`src/rtl/ex_iter_if.sv`:
```
// Execute-stage handshake bundle between the ID/EX register (master) and ex_iter_unit (slave).
interface ex_iter_if #(
  parameter int DATA_W = 32,
  parameter int ADDR_W = 5
);
  logic              valid_i;
  logic [3:0]        op_i;
  logic [DATA_W-1:0] reg_1;
  logic [DATA_W-1:0] reg_2;
  logic [DATA_W-1:0] link_addr_i;
  logic [ADDR_W-1:0] waddr;
  logic              we;
  logic              flush_i;
  logic              ready_o;
  logic              busy_o;
  logic              valid_o;
  logic [DATA_W-1:0] wdata_o;
  logic [ADDR_W-1:0] waddr_o;
  logic              we_o;

  modport master (
    output valid_i, op_i, reg_1, reg_2, link_addr_i, waddr, we, flush_i,
    input  ready_o, busy_o, valid_o, wdata_o, waddr_o, we_o
  );

  modport slave (
    input  valid_i, op_i, reg_1, reg_2, link_addr_i, waddr, we, flush_i,
    output ready_o, busy_o, valid_o, wdata_o, waddr_o, we_o
  );
endinterface

```
`src/rtl/ex_iter_unit.sv`:
```
// Execute stage: registered single-cycle ALU plus iterative shift-add multiplier / restoring divider.
// Define EX_FAST_MUL_EN to replace the iterative multiply with a single-cycle combinational product.
module ex_iter_unit #(
  parameter int  DATA_W  = 32,
  parameter int  ADDR_W  = 5,
  localparam int SHAMT_W = $clog2(DATA_W)
) (
  input logic      clk,
  input logic      rst,
  ex_iter_if.slave bus
);
  localparam int CNT_W = $clog2(DATA_W);
  localparam logic [3:0] OP_NOP = 4'd0,  OP_OR  = 4'd1,  OP_AND   = 4'd2,  OP_XOR  = 4'd3,
                         OP_ADD = 4'd4,  OP_SUB = 4'd5,  OP_SLL   = 4'd6,  OP_SRL  = 4'd7,
                         OP_SRA = 4'd8,  OP_LUI = 4'd9,  OP_LINK  = 4'd10, OP_MUL  = 4'd11,
                         OP_MULH = 4'd12, OP_MULHU = 4'd13, OP_DIV = 4'd14, OP_REM = 4'd15;

  typedef enum logic [1:0] {S_IDLE, S_MUL, S_DIV, S_DONE} state_t;
  state_t state, state_next;

  function automatic logic [DATA_W-1:0] neg_w(input logic [DATA_W-1:0] v, input logic n);
    return n ? -v : v;
  endfunction

  function automatic logic [2*DATA_W-1:0] neg_2w(input logic [2*DATA_W-1:0] v, input logic n);
    return n ? -v : v;
  endfunction

  logic signed [DATA_W-1:0] a_s, b_s;
  logic [DATA_W-1:0]        a_mag, b_mag, alu_res, iter_res, quo_fix, rem_fix;
  logic [SHAMT_W-1:0]       shamt;
  logic [DATA_W+31:0]       lui_wide;
  logic                     is_mul, is_div, signed_op, sa, sb;
  logic                     accept, start_mul, start_div, start_single;

  // iteration state, held for the whole multi-cycle run
  logic [3:0]          op_q;
  logic [ADDR_W-1:0]   waddr_q;
  logic                we_q, neg_q, rem_neg_q;
  logic [CNT_W-1:0]    cnt;
  logic [2*DATA_W-1:0] acc, mcand, prod_fix;
  logic [DATA_W-1:0]   shr, rem, divisor;
  logic [DATA_W:0]     div_shift, div_trial;
  logic                div_ge, last_iter;

  logic              vld_p1, we_p1, busy_p1;
  logic [DATA_W-1:0] wdata_p1;
  logic [ADDR_W-1:0] waddr_p1;

  assign a_s       = bus.reg_1;
  assign b_s       = bus.reg_2;
  assign is_mul    = (bus.op_i == OP_MUL) || (bus.op_i == OP_MULH) || (bus.op_i == OP_MULHU);
  assign is_div    = (bus.op_i == OP_DIV) || (bus.op_i == OP_REM);
  assign signed_op = (bus.op_i != OP_MULHU);
  assign sa        = signed_op && a_s[DATA_W-1];
  assign sb        = signed_op && b_s[DATA_W-1];
  assign a_mag     = neg_w(bus.reg_1, sa);
  assign b_mag     = neg_w(bus.reg_2, sb);
  assign shamt     = bus.reg_2[SHAMT_W-1:0];
  assign lui_wide  = {32'h0, bus.reg_1};

  // busy_o is low exactly when the FSM sits in IDLE, so it doubles as the accept gate
  assign accept = bus.valid_i && !busy_p1 && !bus.flush_i;
`ifdef EX_FAST_MUL_EN
  assign start_mul = 1'b0;
`else
  assign start_mul = accept && is_mul;
`endif
  assign start_div    = accept && is_div;
  assign start_single = accept && !start_mul && !start_div;

`ifdef EX_FAST_MUL_EN
  logic signed [2*DATA_W-1:0] prod_ss;
  logic [2*DATA_W-1:0]        prod_uu;
  assign prod_ss = $signed({{DATA_W{a_s[DATA_W-1]}}, a_s}) * $signed({{DATA_W{b_s[DATA_W-1]}}, b_s});
  assign prod_uu = {{DATA_W{1'b0}}, bus.reg_1} * {{DATA_W{1'b0}}, bus.reg_2};
`endif

  always_comb begin
    alu_res = '0;
    case (bus.op_i)
      OP_OR:   alu_res = bus.reg_1 | bus.reg_2;
      OP_AND:  alu_res = bus.reg_1 & bus.reg_2;
      OP_XOR:  alu_res = bus.reg_1 ^ bus.reg_2;
      OP_ADD:  alu_res = bus.reg_1 + bus.reg_2;
      OP_SUB:  alu_res = bus.reg_1 - bus.reg_2;
      OP_SLL:  alu_res = bus.reg_1 << shamt;
      OP_SRL:  alu_res = bus.reg_1 >> shamt;
      OP_SRA:  alu_res = a_s >>> shamt;
      OP_LUI:  alu_res = DATA_W'({lui_wide[15:0], 16'h0000});
      OP_LINK: alu_res = bus.link_addr_i;
`ifdef EX_FAST_MUL_EN
      OP_MUL:   alu_res = prod_uu[DATA_W-1:0];
      OP_MULH:  alu_res = prod_ss[2*DATA_W-1:DATA_W];
      OP_MULHU: alu_res = prod_uu[2*DATA_W-1:DATA_W];
`endif
      default: alu_res = '0;
    endcase
  end

  // restoring divide step: rem < divisor keeps the trial's top bit a pure borrow flag
  assign div_shift = {rem, shr[DATA_W-1]};
  assign div_trial = div_shift - {1'b0, divisor};
  assign div_ge    = !div_trial[DATA_W];
  assign last_iter = (cnt == CNT_W'(DATA_W - 1));

  always_ff @(posedge clk) begin
    if (rst) state <= S_IDLE;
    else     state <= state_next;
  end

  always_comb begin
    state_next = state;
    case (state)
      S_IDLE:       if (start_mul) state_next = S_MUL;
                    else if (start_div) state_next = S_DIV;
      S_MUL, S_DIV: if (last_iter) state_next = S_DONE;
      S_DONE:       state_next = S_IDLE;
      default:      state_next = S_IDLE;
    endcase
    if (bus.flush_i) state_next = S_IDLE;
  end

  always_ff @(posedge clk) begin
    if (start_mul || start_div) begin
      op_q      <= bus.op_i;
      waddr_q   <= bus.waddr;
      we_q      <= bus.we;
      cnt       <= '0;
      acc       <= '0;
      rem       <= '0;
      mcand     <= {{DATA_W{1'b0}}, a_mag};
      shr       <= start_div ? a_mag : b_mag;
      divisor   <= b_mag;
      // a zero divisor must yield all ones, so its quotient is never negated
      neg_q     <= (sa ^ sb) && !(start_div && (bus.reg_2 == '0));
      rem_neg_q <= sa;
    end else if (state == S_MUL) begin
      if (shr[0]) acc <= acc + mcand;
      mcand <= mcand << 1;
      shr   <= shr >> 1;
      cnt   <= cnt + CNT_W'(1);
    end else if (state == S_DIV) begin
      rem <= div_ge ? div_trial[DATA_W-1:0] : div_shift[DATA_W-1:0];
      shr <= {shr[DATA_W-2:0], div_ge};
      cnt <= cnt + CNT_W'(1);
    end
  end

  assign prod_fix = neg_2w(acc, neg_q);
  assign quo_fix  = neg_w(shr, neg_q);
  assign rem_fix  = neg_w(rem, rem_neg_q);

  always_comb begin
    iter_res = rem_fix;
    case (op_q)
      OP_MUL:            iter_res = prod_fix[DATA_W-1:0];
      OP_MULH, OP_MULHU: iter_res = prod_fix[2*DATA_W-1:DATA_W];
      OP_DIV:            iter_res = quo_fix;
      default:           iter_res = rem_fix;
    endcase
  end

  // p1: registered result stage toward MEM
  always_ff @(posedge clk) begin
    if (rst) begin
      vld_p1   <= 1'b0;
      wdata_p1 <= '0;
      waddr_p1 <= '0;
      we_p1    <= 1'b0;
      busy_p1  <= 1'b0;
    end else begin
      busy_p1 <= (state_next != S_IDLE);
      if (bus.flush_i) begin
        vld_p1 <= 1'b0;
        we_p1  <= 1'b0;
      end else if (start_single) begin
        vld_p1   <= 1'b1;
        wdata_p1 <= alu_res;
        waddr_p1 <= bus.waddr;
        we_p1    <= bus.we && (bus.op_i != OP_NOP);
      end else if (state == S_DONE) begin
        vld_p1   <= 1'b1;
        wdata_p1 <= iter_res;
        waddr_p1 <= waddr_q;
        we_p1    <= we_q;
      end else begin
        vld_p1 <= 1'b0;
        we_p1  <= 1'b0;
      end
    end
  end

  assign bus.valid_o = vld_p1;
  assign bus.wdata_o = wdata_p1;
  assign bus.waddr_o = waddr_p1;
  assign bus.we_o    = we_p1;
  assign bus.busy_o  = busy_p1;
  assign bus.ready_o = !busy_p1;
endmodule

```
`src/flat_wrapper.sv`:
```
// flat-port wrapper written by rule: the top's interface ports become plain ports
module ex_iter_unit_flat 
#(
  parameter int  DATA_W  = 32,
  parameter int  ADDR_W  = 5,
  localparam int SHAMT_W = $clog2(DATA_W)
)
  (clk, rst, bus_valid_i, bus_op_i, bus_reg_1, bus_reg_2, bus_link_addr_i, bus_waddr, bus_we, bus_flush_i, bus_ready_o, bus_busy_o, bus_valid_o, bus_wdata_o, bus_waddr_o, bus_we_o);
  ex_iter_if #(.DATA_W(DATA_W), .ADDR_W(ADDR_W)) bus_i ();
  input logic clk;
  input logic rst;
  input wire logic [$bits(bus_i.valid_i)-1:0] bus_valid_i;
  input wire logic [$bits(bus_i.op_i)-1:0] bus_op_i;
  input wire logic [$bits(bus_i.reg_1)-1:0] bus_reg_1;
  input wire logic [$bits(bus_i.reg_2)-1:0] bus_reg_2;
  input wire logic [$bits(bus_i.link_addr_i)-1:0] bus_link_addr_i;
  input wire logic [$bits(bus_i.waddr)-1:0] bus_waddr;
  input wire logic [$bits(bus_i.we)-1:0] bus_we;
  input wire logic [$bits(bus_i.flush_i)-1:0] bus_flush_i;
  output wire logic [$bits(bus_i.ready_o)-1:0] bus_ready_o;
  output wire logic [$bits(bus_i.busy_o)-1:0] bus_busy_o;
  output wire logic [$bits(bus_i.valid_o)-1:0] bus_valid_o;
  output wire logic [$bits(bus_i.wdata_o)-1:0] bus_wdata_o;
  output wire logic [$bits(bus_i.waddr_o)-1:0] bus_waddr_o;
  output wire logic [$bits(bus_i.we_o)-1:0] bus_we_o;
  assign bus_i.valid_i = bus_valid_i;
  assign bus_i.op_i = bus_op_i;
  assign bus_i.reg_1 = bus_reg_1;
  assign bus_i.reg_2 = bus_reg_2;
  assign bus_i.link_addr_i = bus_link_addr_i;
  assign bus_i.waddr = bus_waddr;
  assign bus_i.we = bus_we;
  assign bus_i.flush_i = bus_flush_i;
  assign bus_ready_o = bus_i.ready_o;
  assign bus_busy_o = bus_i.busy_o;
  assign bus_valid_o = bus_i.valid_o;
  assign bus_wdata_o = bus_i.wdata_o;
  assign bus_waddr_o = bus_i.waddr_o;
  assign bus_we_o = bus_i.we_o;
  ex_iter_unit #(.DATA_W(DATA_W), .ADDR_W(ADDR_W)) u_core (.clk(clk), .rst(rst), .bus(bus_i));
endmodule
```
`config.mk`:
```
export PLATFORM = asap7
export DESIGN_NAME = ex_iter_unit_flat
export DESIGN_NICKNAME = d
export VERILOG_FILES = /design/src/rtl/ex_iter_if.sv /design/src/rtl/ex_iter_unit.sv /design/src/flat_wrapper.sv
export SDC_FILE = /design/constraint.sdc
export NUM_CORES = 2
export LEC_CHECK = 0
export ABC_AREA = 1
export BUFFER_PORTS_ARGS = -buffer_cell BUFx4_ASAP7_75t_R
export CAP_MARGIN = 20
export CORE_MARGIN = 3
export CORE_UTILIZATION = 40
export CORNER = TC
export DETAILED_ROUTE_END_ITERATION = 7
export PLACE_DENSITY = 0.65
export RECOVER_POWER = 50
export SETUP_SLACK_MARGIN = 5.0
export SYNTH_ARGS = -nofsm -noshare
export SYNTH_HDL_FRONTEND = slang
export SYNTH_SLANG_ARGS = --single-unit
```
`constraint.sdc`:
```
# times in ps, capacitances in fF
create_clock -name clk -period 550 [get_ports clk]
set_clock_uncertainty 15 [all_clocks]
set_input_delay 55 -clock clk [delete_from_list [all_inputs] [get_ports clk]]
set_output_delay 55 -clock clk [all_outputs]
set_load 0.5 [all_outputs]
```
# Word level (Yosys, flattened, before mapping)
# Index checks and enable logic that the tools add are counted.
[op_classes] add_sub_neg=10 n_mul=0 div=0 order_cmp=0 n_eq_ne=24 shifts=3 muxes=29 bitwise=6 reduce_logical=35
[ops] op="$mux W32" count=13
[ops] op="$pmux W32 S10" count=1
[ops] op="$neg A32 Y32" count=4
[ops] op="$pmux W32 S3" count=1
[ops] op="$add A64 B64 Y64" count=1
[ops] op="$mux W64" count=1
[ops] op="$neg A64 Y64" count=1
[ops] op="$eq A4 B4 Y1 const B" count=12
[ops] op="$sub A33 B32 Y33" count=1
[ops] op="$add A32 B32 Y32" count=1
[ops] op="$and A32 B32 Y32" count=1
[ops] op="$logic_not A32 Y1" count=1
[ops] op="$or A32 B32 Y32" count=1
[ops] op="$shl A32 B5 Y32" count=1
[ops] op="$shr A32 B5 Y32" count=1
[ops] op="$sshr A32 B5 Y32" count=1
[ops] op="$sub A32 B32 Y32" count=1
[ops] op="$xor A32 B32 Y32" count=1
[ops] op="$mux W5" count=4
[ops] op="$eq A4 B3 Y1 const B" count=4
[ops] op="$logic_and A1 B1 Y1" count=11
[ops] op="$eq A4 B2 Y1 const B" count=2
[ops] op="$mux W2" count=4
[ops] op="$reduce_bool A2 Y1" count=4
[ops] op="other kinds (17)" count=34
[word_totals] regBits=283 latchBits=0 ramBits=0 mem_bits_ro=0 in_bits=110 output_inout_bits=41 memories=0

# Longest topological paths before layout
[depth] ltp_word=9 mapped_depth=20

# Least setup slack after synthesis
# No wires, ideal clock.
[synth_timing] kind="input -> register" startpoint="input port bus_reg_2[3]" endpoint="register u_core.wdata_p1[22], in the netlist u_core.bus.wdata_o[22]" setup_time_ps=21.0 t_arrival_ps=453.3 slack_ps=60.7 stages=17 n_path_buf=1 cell_sequence="BUFx3 -> NOR2x2 -> NAND2x2 -> NOR2x2 -> AND2x4 -> AOI21x1 -> OAI21x1 -> AOI21x1 -> NOR2x2 -> NAND2x2 -> NOR2x1 -> INVx1 -> NOR2x1 -> AO21x1 -> XOR2x2 -> AOI21x1 -> OAI21x1"
[synth_between] elab_chain_cells=3 elab_cells_between_ends=7 classes_between="add/sub (2); shift (3); mux (2)"
[synth_rtl] element="start, declared" line="flat_wrapper.sv:15" text="input wire logic [$bits(bus_i.reg_2)-1:0] bus_reg_2;"
[synth_rtl] element="$sub A32 B32 Y32 (tied with other cells)" line="ex_iter_unit.sv:86" text="OP_SUB: alu_res = bus.reg_1 - bus.reg_2;"
[synth_rtl] element="$pmux W32 S10 (*)" line="ex_iter_unit.sv:81" text="case (bus.op_i)"
[synth_rtl] element="$mux W32 (*)" line="ex_iter_unit.sv:177" text="end else if (start_single) begin"
[synth_rtl] element="end signal, assigned" line="ex_iter_unit.sv:179" text="wdata_p1 <= alu_res;"
[synth_rtl] element="end signal, assigned" line="ex_iter_unit.sv:184" text="wdata_p1 <= iter_res;"
[synth_rtl] element="end, declared" line="ex_iter_unit.sv:47" text="logic [DATA_W-1:0] wdata_p1;"
# Mark *: on every way between the ends. The rest lies on a longest branch, timed or not.
# A chain may end at the register's enable or synchronous reset.

# Worst setup path after layout
[layout_timing] startpoint="register u_core.state[1]" endpoint="register u_core.shr[31]"
[layout_between] elab_chain_cells=3 elab_cells_between_ends=5 classes_between="eq/ne (2); mux (2); reduce/logical (1)"
[layout_rtl] element="start, declared" line="ex_iter_unit.sv:19" text="state_t state, state_next;"
[layout_rtl] element="start signal, assigned" line="ex_iter_unit.sv:109" text="else state <= state_next;"
[layout_rtl] element="$eq A2 B1 Y1" line="ex_iter_unit.sv:138" text="end else if (state == S_MUL) begin"
[layout_rtl] element="$mux W32" line="ex_iter_unit.sv:138"
[layout_rtl] element="$mux W32" line="ex_iter_unit.sv:125" text="if (start_mul || start_div) begin"
[layout_rtl] element="end signal, assigned" line="ex_iter_unit.sv:133" text="shr <= start_div ? a_mag : b_mag;"
[layout_rtl] element="end signal, assigned" line="ex_iter_unit.sv:141" text="shr <= shr >> 1;"
[layout_rtl] element="end signal, assigned" line="ex_iter_unit.sv:145" text="shr <= {shr[DATA_W-2:0], div_ge};"
[layout_rtl] element="end, declared" line="ex_iter_unit.sv:42" text="logic [DATA_W-1:0] shr, rem, divisor;"
# Parallel ways exist; a longest one is shown, timed or not.

==> summary.md <==
| Metric | Value |
|---|---|
| Clock latency reported for the late side of the worst-skew pair | `a little over 90 ps` |
| Number of max-capacitance violations reported | `0` |
| Register bit total from synthesis | `283` |
| Share of layout cells above drive strength 1 | `26.7%` |
| Worst setup slack for register-to-register paths | `40 ps` |
| Area of placed instances | `~550 µm²` |
| HPWL Detailed | `14,500 µm` |
| Cell total after placement | `roughly 5,300` |
| Mapped Cells | `roughly 5,000` |
| Number of DRC markers after the initial detailed-route iteration | `about 900` |
| Required time at the worst-slack endpoint | `between 600 and 700 ps` |
| Post-CTS Setup Repair Bufs | `0` |
| Startpoint types | `flop` |
| Hold-fix buffers, CTS | `20` |
| Layout area overhead | `3.67%` |
| Die boundary width | `42.7 µm` |
| Floorplan core area | `roughly 1300 µm²` |
| Static leakage | `between 400 and 500 nW` |
| Clock H-tree levels | `1` |
| Worst IR Drop VDD | `between 3 and 4 mV` |
| RePlAce Congestion | `roughly 0.7` |
| Hold crit path type | `in -> reg` |
| Final routed wire length divided by cell count | `~3.3 µm` |
| Vias in the first global route | `between 30,000 and 40,000` |
| Number of non-filler instances in the completed layout | `~5,400` |
| Post-synthesis sequential area ratio | `between 10% and 20%` |
| NumNets Final | `around 5,000` |
| Highest Clock Rate | `just under 2000 MHz` |
| Total power | `between 3 and 4 mW` |
| Synthesis Warnings | `1` |
| Worst hold path startpoint | `bus_waddr[4]` |
| Cell type contributing the most total cell area after synthesis | `DFFHQNx1` |
| Worst-case reg-to-reg path depth | `9` |
| Number of diodes | `0` |
| Min-Delay Path Depth | `4` |
| Fraction of registers with async set or reset after synthesis | `0%` |
| Number of I/O pins | `151` |
| Reg-to-reg critical path endpoint | `u_core.shr[31]` |
| Net Count, Synth | `roughly 5,200` |
| Worst r2r src | `u_core.state[1]` |
| Unrepaired setup endpoints after global routing | `no` |
| # clock sinks | `283` |
| Hold path endpoint | `u_core.waddr_q[4]` |
| DRC violation count after routing | `0` |
| Total global-route track usage | `between 10% and 20%` |
| CTS tree | `built` |
| Vias per inst | `8.62` |
| Number of distinct library cells after synthesis | `between 40 and 50` |
| # setup viols final | `0` |
| Die span in y | `roughly 43 µm` |
| Maximum fanout along the worst path | `33` |
| Post-Place Worst Slack | `24.4 ps` |
| Number of cells upsized or downsized after cts | `0` |
| Clock buffer count from CTS | `19` |
| Initial core utilization | `approximately two fifths` |
| Signal arrival time at the worst endpoint | `between 500 and 600 ps` |
| Number of placement rows | `around 140` |
| Smallest setup slack after layout | `between 30 and 40 ps` |
| Ys flop type | `DFFHQNx1` |
| Total of buffers placed on input and output ports | `150` |
| Total number of vias | `between 40,000 and 50,000` |
| Period utilisation layout | `around 93%` |
| Buffer levels on the longest clock path | `3` |
| Worst Tran Pin Value | `around 380 ps` |
| Top cells by area, synth | `DFFHQNx1, AO21x1, NOR2x1` |
| Fraction of synthesized cell area taken by the top area cell type | `15.3%` |
| Startpoint-to-endpoint class of the critical path | `reg -> reg` |
| Total gr overflow | `0` |
| Largest net degree at the start of global routing | `79` |
| Post-layout min period | `510 ps` |
| Final hold violation count | `0` |
| Die area | `1820 µm²` |
| Result of the run | `finished, violations left` |
| Max-slew headroom at the worst pin | `-19.2%` |
| Netlist area before placement | `roughly 540 µm²` |
| Post-route ant nets | `0` |
| Total negative slack for setup checks | `0 ps` |
| Final Routed Wirelength | `roughly 18,000 µm` |
| First-pass DRT Iterations | `5` |
| Type of element capturing the critical path | `flop` |
| Failing checks | `max-slew violations` |
| Count of pins over their slew limit | `between 60 and 70` |
| Total non-filler cell area in the finished layout | `559 µm²` |
| Average size of a mapped cell | `about 0.11 µm²` |
| Clock root buffer | `BUFx8` |
| Global-route wire length before repair | `roughly 25,000 µm` |
| Clock input transition at the sequential cells of the worst setup and hold paths | `between 15 and 20 ps` |
| Total power divided by cell area | `a little under 7000 nW/µm²` |
state kept, by name (all words and copies together) (netlist names), 2 cells and up:
name                flops
u_core.acc             64
u_core.bus.waddr_o      5
u_core.bus.wdata_o     32
u_core.cnt              5
u_core.divisor         32
u_core.mcand           64
u_core.op_q             4
u_core.rem             32
u_core.shr             32
u_core.state            2
u_core.waddr_q          5
area by class of cell:
cell class / instances / area, µm²
clock buffer: 27 / 7.49
clock inverter: 4 / 0.860
fill: 7028 / 778
inverter: 546 / 24.2
multi-input combinational: 3911 / 407
sequential: 283 / 82.6
tap: 338 / 9.86
timing repair buffer: 276 / 27.0
worst max path at each step:
stage                    startpoint  cells past startpoint                endpoint
finish              u_core.state[1]                      9          u_core.shr[31]
global route        u_core.state[1]                      9          u_core.shr[31]
CTS                   u_core.rem[3]                     15          u_core.rem[25]
detailed placement    bus_reg_2[17]                     20  u_core.bus.wdata_o[28]
global placement       bus_reg_1[2]                     17          u_core.shr[26]
floorplan              bus_reg_2[3]                     17  u_core.bus.wdata_o[22]
cell usage after synthesis, types with 99 or more instances:
| cell type | number |
|---|---|
| INVx1 | 534 |
| NOR2x1 | 572 |
| OA21x2 | 223 |
| OR3x1 | 99 |
| DFFHQNx1 | 283 |
| AOI21x1 | 338 |
| OAI21x1 | 279 |
| XOR2x2 | 203 |
| AND2x2 | 413 |
| NAND2x1 | 313 |
| AND3x1 | 190 |
| AO21x1 | 722 |
| BUFx2 | 322 |
logic make-up after synthesis:
group	Yosys count	synth area share, %
buffers and inverters	887	9.21
adders and majority gates	7	0.211
xor gates and xnor gates	277	8.25
AOI/OAI and AO/OA	1813	35.8
and+or+nand+nor	1814	31.2
DFF	283	15.3
critical path: stages (launching register included):
cell and delay (ps):
DFFHQNx1 53, INVx1 17, BUFx2 64, NOR2x1 50
INVx1 107, AND2x2 78, INVx1 28, AO21x1 27
OA21x2 19, AOI22x1 14
power by group:
| group | switching (mW) | total (mW) | internal, mW |
|---|---|---|---|
| Combinational | 1.19 | 2.27 | 1.07 |
| Clock | 0.245 | 0.539 | 0.293 |
| Sequential | 0.222 | 1.06 | 0.834 |
cell usage in the layout, fill, tap and decap left out, types with 64 or more instances in the layout:
cell        n
XOR2x2    203
OAI21x1   279
DFFHQNx1  282
AO21x1    722
AOI21x1   338
NAND2x1   313
BUFx3      82
NOR2x1    572
AND2x2    413
AO221x1    64
INVx1     528
BUFx4     150
AND3x1    190
XNOR2x2    72
OR3x1      99
OA21x2    223
metal layers:
layer	vias to the layer above	wire length (µm)	global-route usage, %
M3	3623	8500	22.9
M7	-	15	0.0852
M1	17000	-	-
M2	25400	5950	24.0
M4	409	2590	4.39
M6	2	9	0.00670
M5	16	724	2.64
stage by stage:
step                      hold WS (ps)  utilization (%)
after floorplan                   34.5                -
after global placement            36.2             41.1
after detailed placement          36.1             41.1
after CTS                         2.25             41.8
after global routing              7.18             41.8
final                             12.1             41.8
(Power assumes the default switching activity.)
